## src/rtl/ram_bus_ctrl.sv

```systemverilog
// Sequencer from the CPU's single-request memory port to an asynchronous
// strobe-style static RAM. It handles WE_N timing, byte-lane steering and error flagging.
module ram_bus_ctrl #(
  parameter int RAM_BYTES = 16384,
  parameter int SETUP_CYC = 1,
  parameter int WE_CYC    = 1,
  parameter int RD_CYC    = 1
) (
  input  logic        clk,
  input  logic        reset,
  input  logic        req,
  input  logic        we,
  input  logic        byte_op,
  input  logic [15:0] addr,
  input  logic [15:0] wdata,
  output logic        ack,
  output logic        err,
  output logic [15:0] rdata,
  output logic        busy,
  output logic [15:0] ram_a,
  output logic [15:0] ram_di,
  input  logic [15:0] ram_do,
  output logic        ram_ce_n,
  output logic        ram_we_n,
  output logic        ram_byte_op
);

  localparam int MAX_AB = (SETUP_CYC > WE_CYC) ? SETUP_CYC : WE_CYC;
  localparam int MAXC   = (MAX_AB > RD_CYC) ? MAX_AB : RD_CYC;
  localparam int CW     = (MAXC > 1) ? $clog2(MAXC) : 1;
  localparam logic [16:0] RAM_LIM = 17'(RAM_BYTES);

  // One-hot so that the RAM strobe decodes come from flop outputs with minimal logic.
  typedef enum logic [5:0] {
    IDLE    = 6'b000001,
    SETUP   = 6'b000010,
    WSTROBE = 6'b000100,
    RECOVER = 6'b001000,
    READ    = 6'b010000,
    DONE    = 6'b100000
  } state_t;

  state_t        state, nxt;
  logic [CW-1:0] cnt, cnt_load;
  logic          cnt_zero;
  logic          we_q, err_q;
  logic          accept, bad_req;
  logic [15:0]   di_steer;

  assign cnt_zero = (cnt == '0);
  assign accept   = (state == IDLE) && req;
  assign bad_req  = (!byte_op && addr[0]) || ({1'b0, addr} >= RAM_LIM);
  assign di_steer = byte_op ? {8'h00, (addr[0] ? wdata[15:8] : wdata[7:0])} : wdata;

  // state register
  always_ff @(posedge clk) begin
    if (reset) state <= IDLE;
    else       state <= nxt;
  end

  // next-state logic
  always_comb begin
    nxt = state;
    case (state)
      IDLE:    if (req) nxt = bad_req ? DONE : SETUP;
      SETUP:   if (cnt_zero) nxt = we_q ? WSTROBE : READ;
      WSTROBE: if (cnt_zero) nxt = RECOVER;
      RECOVER: nxt = DONE;
      READ:    if (cnt_zero) nxt = DONE;
      DONE:    nxt = IDLE;
      default: nxt = IDLE;
    endcase
  end

  // output decode
  always_comb begin
    busy     = (state != IDLE);
    ack      = (state == DONE);
    err      = (state == DONE) && err_q;
    ram_ce_n = !((state == SETUP) || (state == WSTROBE) ||
                 (state == RECOVER) || (state == READ));
    ram_we_n = !(state == WSTROBE);
  end

  // Each timed state is entered with its length minus one and leaves when the count reaches zero.
  always_comb begin
    cnt_load = '0;
    case (nxt)
      SETUP:   cnt_load = CW'(SETUP_CYC - 1);
      WSTROBE: cnt_load = CW'(WE_CYC - 1);
      READ:    cnt_load = CW'(RD_CYC - 1);
      default: cnt_load = '0;
    endcase
  end

  always_ff @(posedge clk) begin
    if (reset)              cnt <= '0;
    else if (nxt != state)  cnt <= cnt_load;
    else if (!cnt_zero)     cnt <= cnt - 1'b1;
  end

  // Address, data and mode change only at acceptance, so they are stable around every WE_N edge.
  always_ff @(posedge clk) begin
    if (reset) begin
      ram_a       <= '0;
      ram_di      <= '0;
      ram_byte_op <= 1'b0;
      we_q        <= 1'b0;
      err_q       <= 1'b0;
    end else if (accept) begin
      ram_a       <= addr;
      ram_di      <= di_steer;
      ram_byte_op <= byte_op;
      we_q        <= we;
      err_q       <= bad_req;
    end
  end

  always_ff @(posedge clk) begin
    if (reset)                          rdata <= '0;
    else if ((state == READ) && cnt_zero) rdata <= ram_do;
  end

endmodule
```

## config.mk

```make
export PLATFORM = ihp-sg13g2
export DESIGN_NAME = ram_bus_ctrl
export DESIGN_NICKNAME = d
export VERILOG_FILES = /design/src/rtl/ram_bus_ctrl.sv
export SDC_FILE = /design/constraint.sdc
export NUM_CORES = 1
export LEC_CHECK = 0
export ABC_AREA = 1
export ABC_CLOCK_PERIOD_IN_PS = 1200
export BUFFER_PORTS_ARGS = -buffer_cell sg13g2_buf_2
export CAP_MARGIN = 20
export CORE_UTILIZATION = 45
export DETAILED_ROUTE_END_ITERATION = 16
export PLACE_DENSITY = 0.73
export SLEW_MARGIN = 20
export SYNTH_ARGS = -nofsm -noshare
export SYNTH_HDL_FRONTEND = slang
export SYNTH_SLANG_ARGS = --single-unit
```

## constraint.sdc

```tcl
create_clock -name clk -period 1.2 [get_ports clk]
set_input_delay 0.24 -clock clk [delete_from_list [all_inputs] [get_ports clk]]
set_output_delay 0.24 -clock clk [all_outputs]
set_load 0.005 [all_outputs]
```

==> results.toml, run 1 <==
[status]
status = "finished with violations"
violations = "fanout limit, setup timing"

[setup_path]
timing.reg2reg.setup_slack_ns = 0.05
worst_r2r_endpoint = "ram_a[10]"
critical_path.max_fanout = 4
critPathArrivalTime_ns = 1.00
reg2reg_from = "state[4]"
critPathKind = "flip-flop to output pin"
worstSetupEndpointType = "output pin"
worst_ep_required_time_ns = 0.96
startpoint_type = "flip-flop"
worst-r2r-cell-count = 8

[synthesis]
syn-instance-count = 308
yosys-top-cells-area = "sg13g2_dfrbpq_1, sg13g2_nand2_1, sg13g2_a21oi_2, sg13g2_a21oi_1, sg13g2_nor2b_1"
avgSynthCellArea_um2 = 16.95
yosysTopAreaCellShare_pct = 54.41
yosys_warnings = 1
yosysTopAreaCell = "sg13g2_dfrbpq_1"
yosysMostFrequentCell = "sg13g2_nand2_1"
ys_dominant_reg_cell = "sg13g2_dfrbpq_1"
yosys.cell_types.count = 23
syn-cell-area_um2 = 5222
yosysSeqAreaShare_pct = 54.41
yosys_register_bits = 58
synth.top_cells.by_count = "sg13g2_nand2_1, sg13g2_dfrbpq_1, sg13g2_a21oi_1, sg13g2_nor2b_1, sg13g2_nand2_2"

[global_routing]
global_route_wire_length_before_repair_um = 16940
number_of_global_route_vias_before_repair = 2675
antenna_found_initial = 0
overflow = 0
gr-usage-all-layers_pct = 7.602
grt_start_max_net_pins = 17

[floorplanning]
floorplan.initialDensity_pct = 46.09
i_o_pins = 107
fp-row-count = 28
num_tap_cells = 0
die_width_um = 142.7
design.die.area_um2 = 20370
die_h_um = 142.7
core_um2 = 11330

[sta]
final_hold_viol_count = 0
timing.setup.tns_ns = -0.05266
finalSetupViolCount = 3
fmax_mhz = 806.4
grt_setup_unrepaired = "yes"
drv_fanout = 1
post_layout_minimum_cycle_time_ns = 1.240
final.setup_skew_ns = 0.002846
final-max-slew-violation-count = 0
final_min_period_over_clock_period_pct = 103.3
worst_pin_slew_ns = 0.2207
final_critical_path_setup_slack_ns = -0.04015
timing.slew.headroom_pct = 91.20

[route]
top_signal_layer_used = "Metal4"
antenna_violating_nets_post_route = 0
detailedRoute.firstPassIterationCount = 4
wirelength_um = 11010
drcViolationCount = 0
initialDrtViolationCount = 110
metal2_length_um = 6413
vias_per_cell = 4.866
wire_length_per_cell_um = 21.39
via_count = 2506
metal4_wirelength_um = 73
detailroute.wirelength.metal3_um = 4527

[cts]
root_buffer = "sg13g2_buf_4"
clk-insertion-delay-late_ns = 0.33
cts_tree = "built"
clk_transition_reported_paths_ns = 0.03
cts_htree_levels = 4
cts_buffer_depth = 2
cts_made_buffers = 17
cts_num_sinks = 58

[power]
pwr-share-clk_pct = 32.9
power_frac_comb_pct = 9.4
switchingPower_uw = 838.5
maximum_vdd_drop_mv = 5.910
intPower_uw = 3962
power_frac_seq_pct = 57.7
power_switching_share_pct = 17.47
cellLeakagePower_uw = 0.2934
cellPowerDensity_nw_per_um2 = 660.1

[cells_and_area]
antennaDiodeCount = 0
num-nets-final = 564
postLayoutCellArea_um2 = 7272
post-route-util_pct = 64.19
areaGrowthSynthToFinish_pct = 39.26
layout-drive-gt1-share_pct = 44.47
finalNonFillerCells = 515

[hold_path]
hold_depth = 3
worstHoldEndpoint = "ram_a[11]"
hold_path.startpoint = "addr[11]"
holdCritPathClass = "input port to flip-flop"

[place]
place.detailed.hpwl_um = 8826
globalplace.congestion = 0.5422
count_of_port_buffers_added_during_placement = 106
detailed_place.area_um2 = 6628
place.detailed.instances = 481

[flow_run]
cap_viol_max_count = 0
[area by class of cell]
class | instances | area, um2
clock buffer | 17 | 391.9
clock inverter | 6 | 32.66
fill | 611 | 4057
inverter | 11 | 61.69
multi-input combinational | 221 | 2195
sequential | 58 | 2849
tie | 59 | 428.2
timing repair buffer | 143 | 1314
[registers in the layout, indices dropped and copies added, names as in the netlist]
signal	count
cnt	1
err_q	1
ram_a	16
ram_byte_op	1
ram_di	16
rdata	16
state	6
we_q	1
[timing repair]
action / 4_1_cts / 5_1_grt
pin swaps: 6 / 9
gates resized for setup: 12 / 23
endpoints found under the hold margin: 0 / 0
setup buffers: 7 / 5
hold buffers: 0 / 0
setup endpoints to repair: 4 / 21
[power groups by stage]
stage | Combinational, uW | Clock [uW] | Sequential (uW)
finish | 449 | 1580 | 2770
global route | 500 | 1720 | 2780
CTS | 443 | 1610 | 2770
detailed placement | 435 | 0 | 2800
global placement | 425 | 0 | 2790
floorplan | 252 | 0 | 2790
[metal layers]
metal,up-vias,GRT usage (%)
Metal4,0,0
Metal3,18,11.34
Metal1,1385,-
Metal5,-,0
Metal2,1103,20.06
[kinds of logic (layout without fill, tap and decap cells)]
family	after synthesis	in the layout	share of synthesized area, %
buffers and inverters	27	177	4.865
and+or+nand+nor	172	172	29.88
AOI/OAI and AO/OA	49	49	10.56
other	2	59	0.2780
DFF	58	58	54.41
[metrics by stage]
stage	total power (uW)	setup slack, ns	hold slack, ns
3_5_place_dp	3230	0.09640	0.2934
6_report	4801	-0.04015	0.08678
3_3_place_gp	3219	0.1293	0.2864
5_1_grt	4994	-0.1114	0.05828
4_1_cts	4828	-0.02703	0.07382
2_1_floorplan	3041	0.2243	0.2777
[layout by cell type, fill, tap and decap left out, drive strengths merged]
cell and instances:
buf 160, nor2 30, and2 2, tielo 1
a22oi 2, inv 17, nand2 91, tiehi 58
a21oi 45, nor3 20, nor2b 26, dfrbpq 58
nand2b 2, nand3 1, o21ai 2
[worst max-delay path: stages, from the launching register on]
cell and delay [ns]:
sg13g2_dfrbpq_2 0.20, sg13g2_nor2_2 0.09, sg13g2_nand2_2 0.08, sg13g2_nor2b_2 0.09, sg13g2_nor2_2 0.06, sg13g2_and2_1 0.08, sg13g2_buf_2 0.08
[how the worst max path moves through the flow]
stage / start / to / slack (ns) / cells after the start
after floorplan: state[4] / ram_a[15] / 0.22 / 6
after global placement: req / ram_a[6] / 0.13 / 7
after detailed placement: req / ram_a[10] / 0.1 / 7
after CTS: state[0] / ram_ce_n / -0.03 / 6
after global routing: state[4] / ram_ce_n / -0.11 / 6
final: state[4] / ram_ce_n / -0.04 / 6
(Power assumes the default switching activity.)
==> inputs of run 2 (changes only) <==
--- a/constraint.sdc
+++ b/constraint.sdc
@@ -3,2 +3,2 @@
 set_output_delay 0.24 -clock clk [all_outputs]
-set_load 0.005 [all_outputs]
+set_load 0.1 [all_outputs]
==> run 2 against run 1 <==
Against the previous run: the run still ends with fanout limit, setup timing unresolved; clock skew down 0.0011 ns; register-to-register slack about the same; largest cell class unchanged; combinational power up 87%.
==> results.toml, run 2 (synthesis gave the netlist of run 1 again) <==
[power]
intPower_uw = 4030
power_frac_seq_pct = 53.4
maximum_vdd_drop_mv = 12.29
pwr-share-clk_pct = 30.4
power_switching_share_pct = 22.31
power_frac_comb_pct = 16.2
cellPowerDensity_nw_per_um2 = 681.3
switchingPower_uw = 1158
cellLeakagePower_uw = 0.2836

[setup_path]
critPathArrivalTime_ns = 1.05
worst_path_dominant_cell_family = "simple AND/OR/NAND/NOR gates"
startpoint_type = "flip-flop"
critPathKind = "flip-flop to output pin"
worst_ep_required_time_ns = 0.96
cp_slowest_stage_delay_ns = 0.19
cp_slowest_cell = "sg13g2_dfrbpq_1"
critical_path.max_fanout = 3
worstSetupEndpointType = "output pin"
path_buf_inv = 2
dominant_cell_type_by_count_on_the_critical_path = "sg13g2_nor2_1"
crit_path_cell_trace = "inv_1 -> nor2_1 -> nor2b_2 -> nor2_1 -> and2_1 -> buf_8"

[route]
metal4_wirelength_um = 135
antenna_violating_nets_post_route = 0
detailroute.wirelength.metal3_um = 4674
vias_per_cell = 4.852
initialDrtViolationCount = 105
detailedRoute.firstPassIterationCount = 4
drcViolationCount = 0
via_count = 2552
wire_length_per_cell_um = 21.82
metal2_length_um = 6668
wirelength_um = 11480

[cts]
clk_transition_reported_paths_ns = 0.03
root_buffer = "sg13g2_buf_4"
cts_tree = "built"
cts_made_buffers = 17
cts_buffer_depth = 2
clk-insertion-delay-late_ns = 0.32
cts_num_sinks = 58
cts-hold-fix-buffers = 0
cts_htree_levels = 4

[floorplanning]
core_um2 = 11330
die_h_um = 142.7
num_tap_cells = 0
floorplan.initialDensity_pct = 46.09
design.die.area_um2 = 20370
fp-row-count = 28
die_width_um = 142.7
i_o_pins = 107

[cells_and_area]
fillCellCount = 575
finalNonFillerCells = 526
most_frequent_standard_cell_in_the_layout_excluding_fill_and_tap_cells = "sg13g2_buf_2"
areaGrowthSynthToFinish_pct = 45.83
mostFrequentLayoutCells = "sg13g2_buf_2, sg13g2_nand2_1, sg13g2_tiehi, sg13g2_dfrbpq_1, sg13g2_buf_1"
post-route-util_pct = 67.22
layout-drive-gt1-share_pct = 44.30
num-nets-final = 575
reg_top3 = "ram_a x16, ram_di x16, rdata x16"
antennaDiodeCount = 0

[sta]
finalSetupViolCount = 4
post_layout_minimum_cycle_time_ns = 1.294
grt_setup_unrepaired = "yes"
final_critical_path_setup_slack_ns = -0.09368
timing.setup.tns_ns = -0.2859
final.setup_skew_ns = 0.001709
drv_fanout = 1
timing.slew.headroom_pct = 89.60
final-max-slew-violation-count = 0
final_min_period_over_clock_period_pct = 107.8
worst_pin_slew_ns = 0.2609
fmax_mhz = 773.0
final_hold_viol_count = 0

[global_routing]
global_route_wire_length_before_repair_um = 17100
antenna_found_initial = 0
overflow = 0
number_of_global_route_vias_before_repair = 2704
gr-usage-all-layers_pct = 7.663
grt_start_max_net_pins = 17

[status]
status = "finished with violations"
violations = "fanout limit, setup timing"

[place]
globalplace.congestion = 0.5104
count_of_port_buffers_added_during_placement = 106
place.detailed.instances = 485
place.detailed.hpwl_um = 8818

[flow_run]
cap_viol_max_count = 0

[hold_path]
holdCritPathClass = "input port to flip-flop"
## run 2: power groups by stage
stage,Combinational [uW],Clock [uW],Sequential [uW]
global placement,747,0,2790
finish,838,1580,2770
CTS,784,1610,2770
detailed placement,754,0,2790
floorplan,271,0,3080
global route,891,1710,2780
## run 2: metrics by stage
| step | cell area [um2] | power (uW) | setup slack [ns] | hold slack [ns] |
|---|---|---|---|---|
| 5_1_grt | 7615 | 5382 | -0.1651 | 0.06220 |
| 3_3_place_gp | 6697 | 3540 | 0.1715 | 0.2872 |
| 6_report | 7615 | 5188 | -0.09368 | 0.09028 |
| 2_1_floorplan | 5652 | 3347 | -0.2919 | 0.2779 |
| 3_5_place_dp | 6697 | 3549 | 0.1046 | 0.2904 |
| 4_1_cts | 7352 | 5166 | -0.08879 | 0.07847 |
## run 2: worst register-to-register path: stages (launching register included)
cell and delay (ns):
sg13g2_dfrbpq_2 0.19, sg13g2_nor2_2 0.08, sg13g2_nand2_2 0.08, sg13g2_buf_2 0.09
sg13g2_buf_2 0.08, sg13g2_nor3_2 0.17, sg13g2_buf_8 0.14, sg13g2_buf_16 0.08
sg13g2_nor2_1 0.04, sg13g2_nor3_2 0.08
## run 2: what timing repair did
item | CTS | global route
setup buffers | 9 | 13
pin swaps | 3 | 14
gates resized for setup | 24 | 26
setup endpoints to repair | 5 | 52
hold endpoints to repair | 0 | 0
## run 2: final cells by class
| class | count | area (um2) | area share, % |
|---|---|---|---|
| clock buffer | 17 | 391.9 | 5.147 |
| clock inverter | 6 | 32.66 | 0.4289 |
| inverter | 11 | 63.50 | 0.8339 |
| multi-input combinational | 221 | 2174 | 28.54 |
| sequential | 58 | 2850 | 37.43 |
| tie | 59 | 428.2 | 5.623 |
| timing repair buffer | 154 | 1675 | 21.99 |
## run 2: per-layer routing
metal,vias to the layer above,GRT usage [%],share of wire (%)
Metal4,0,0,1.2
Metal5,-,0,0
Metal2,1122,19.97,58
Metal1,1406,-,-
Metal3,24,11.62,41
## run 2: worst paths after layout
check | cells after the start | slack, ns | to | from
setup / recovery | 6 | -0.09 | ram_ce_n | state[2]
setup reg to reg | 9 | 0.04 | ram_di[9] | state[3]
hold reg to reg | 2 | 0.30 | rdata[4] | rdata[4]
hold / removal | 3 | 0.09 | ram_a[13] | addr[13]
==> inputs of run 3 (changes only) <==
GPL_TIMING_DRIVEN = 0   (was not set)
==> run 3 against run 2 <==
Against the previous run: the run still ends with fanout limit, setup timing unresolved; worst hold slack lost 0.027 ns; critical path depth did not move; setup slack improved by 0.013 ns; sequential share of layout area increased by 0.16 points; clock skew rose by 0.0041 ns; non-clock buffer count decreased by 4; critical endpoint unchanged; highest routed layer unchanged.
==> results.toml, run 3 (synthesis gave the netlist of run 1 again) <==
[status]
status = "finished with violations"
violations = "fanout limit, setup timing"

[floorplanning]
core_um2 = 11330
i_o_pins = 107
num_tap_cells = 0
floorplan.initialDensity_pct = 46.09
design.die.area_um2 = 20370
die_h_um = 142.7
die_width_um = 142.7
fp-row-count = 28

[setup_path]
critPathKind = "flip-flop to output pin"
startpoint_type = "flip-flop"
worst-r2r-cell-count = 11
worst_r2r_endpoint = "ram_di[10]"
timing.reg2reg.setup_slack_ns = 0
reg2reg_from = "state[4]"
critPathArrivalTime_ns = 1.04
worst_ep_required_time_ns = 0.96
worstSetupEndpointType = "output pin"
critical_path.max_fanout = 3

[cells_and_area]
areaGrowthSynthToFinish_pct = 45.10
area_of_combinational_cells_with_multiple_inputs_um2 = 2194
mostFrequentLayoutCells = "sg13g2_buf_2, sg13g2_nand2_1, sg13g2_tiehi, sg13g2_dfrbpq_1, sg13g2_buf_8"
reg_top3 = "ram_a x16, ram_di x16, rdata x16"
antennaDiodeCount = 0
finalNonFillerCells = 522
most_frequent_standard_cell_in_the_layout_excluding_fill_and_tap_cells = "sg13g2_buf_2"
layout-drive-gt1-share_pct = 45.02
fillCellCount = 599
ff_latch_area_um2 = 2849
num-nets-final = 571

[cts]
cts_tree = "built"
cts_made_buffers = 17
clk_transition_reported_paths_ns = 0.03
root_buffer = "sg13g2_buf_4"
cts-hold-fix-buffers = 0
cts_buffer_depth = 2
cts_num_sinks = 58
clk-insertion-delay-late_ns = 0.33
cts_htree_levels = 4

[route]
vias_per_cell = 4.805
detailedRoute.firstPassIterationCount = 4
drcViolationCount = 0
initialDrtViolationCount = 117
wire_length_per_cell_um = 21.95
antenna_violating_nets_post_route = 0
via_count = 2508
detailroute.wirelength.metal3_um = 4784
metal2_length_um = 6614
wirelength_um = 11460
metal4_wirelength_um = 60

[global_routing]
globalRoute.busiestLayer = "Metal2"
global_route_wire_length_before_repair_um = 17120
metal3_usage_pct = 11.96
overflow = 0
metal4_usage_pct = 0
antenna_found_initial = 0
grt_util_metal2_pct = 20.16
grt_start_max_net_pins = 17
gr-usage-all-layers_pct = 7.798
number_of_global_route_vias_before_repair = 2651

[sta]
final_min_period_over_clock_period_pct = 106.7
post_layout_minimum_cycle_time_ns = 1.281
fmax_mhz = 780.9
drv_fanout = 1
final_hold_viol_count = 0
timing.slew.headroom_pct = 89.29
final.setup_skew_ns = 0.005810
finalSetupViolCount = 6
final-max-slew-violation-count = 0
final_critical_path_setup_slack_ns = -0.08055
grt_setup_unrepaired = "yes"
worst_pin_slew_ns = 0.2686

[power]
cellLeakagePower_uw = 0.2809
maximum_vdd_drop_mv = 5.049
cellPowerDensity_nw_per_um2 = 685.7

[place]
place_ws_ns = -0.2030
globalplace.congestion = 0.5131
count_of_port_buffers_added_during_placement = 105
place.detailed.instances = 487
place.detailed.hpwl_um = 8959

[hold_path]
hold_path.startpoint = "reset"
hold_depth = 2
holdCritPathClass = "input port to flip-flop"
worstHoldEndpoint = "ram_di[8]"

[flow_run]
cap_viol_max_count = 0
## run 3: cell count changes in the layout (fill, tap and decap cells not counted), moves of 3 or more
cell | before | now
sg13g2_buf_2 | 114 | 106
sg13g2_nor2b_1 | 22 | 15
sg13g2_nor2b_2 | 4 | 11
sg13g2_buf_8 | 23 | 28
sg13g2_buf_16 | 6 | 3
sg13g2_buf_4 | 2 | 5
sg13g2_nor2_1 | 13 | 10
sg13g2_nor2_2 | 17 | 20
## run 3: critical path: stages, from the launching register on
cell	delay, ns
sg13g2_dfrbpq_2	0.19
sg13g2_nor2_2	0.09
sg13g2_nand2_2	0.09
sg13g2_nor2b_2	0.08
sg13g2_nor2_2	0.05
sg13g2_and2_1	0.09
sg13g2_buf_8	0.11
## run 3: per-stage QoR
stage | hold slack [ns] | TNS, ns | area [um2] | utilization, % | power [uW]
3_5_place_dp | 0.2875 | -5.869 | 6728 | 59.39 | 3557
6_report | 0.06292 | -0.2665 | 7577 | 66.88 | 5196
3_3_place_gp | 0.2886 | 0 | 6604 | 58.30 | 3529
5_1_grt | 0.04653 | -1.987 | 7577 | 66.88 | 5389
2_1_floorplan | 0.2779 | -0.2919 | 5652 | - | 3347
4_1_cts | 0.04966 | -0.3016 | 7455 | 65.81 | 5222
## run 3: where the power goes
| part | switching (uW) | total (uW) | internal (uW) |
|---|---|---|---|
| clock | 567 | 1580 | 1020 |
| sequential | 35.5 | 2770 | 2730 |
| combinational | 561 | 842 | 281 |
| total | 1160 | 5200 | 4030 |
## run 3: what timing repair did
action	4_1_cts	5_1_grt
setup buffers	8	5
endpoints found under the setup margin	45	45
pin swaps	5	6
gates resized for setup	47	16
hold endpoints to repair	0	0
## run 3: routing by layer
layer   up-vias  part of all wire (%)
Metal4        0                  0.52
Metal2     1102                    58
Metal1     1396                     -
Metal5        -                     0
Metal3       10                    42
## run 3: final cells by class
type / instances / share of cell area, %
timing repair buffer: 134 / 18.73
multi-input combinational: 221 / 28.95
sequential: 58 / 37.60
buffer: 16 / 2.658
clock inverter: 6 / 0.4310
tie: 59 / 5.651
inverter: 11 / 0.8142
clock buffer: 17 / 5.172
## run 3: worst max-delay path by stage
| stage | from | endpoint | slack, ns | cells after the start |
|---|---|---|---|---|
| after detailed placement | state[4] | ram_a[1] | -0.20 | 8 |
| after global routing | state[3] | err | -0.16 | 5 |
| final | state[4] | ram_ce_n | -0.08 | 6 |
| after CTS | state[2] | ram_ce_n | -0.09 | 6 |
| after floorplan | state[3] | err | -0.29 | 4 |
| after global placement | state[4] | ram_di[5] | 0.05 | 6 |
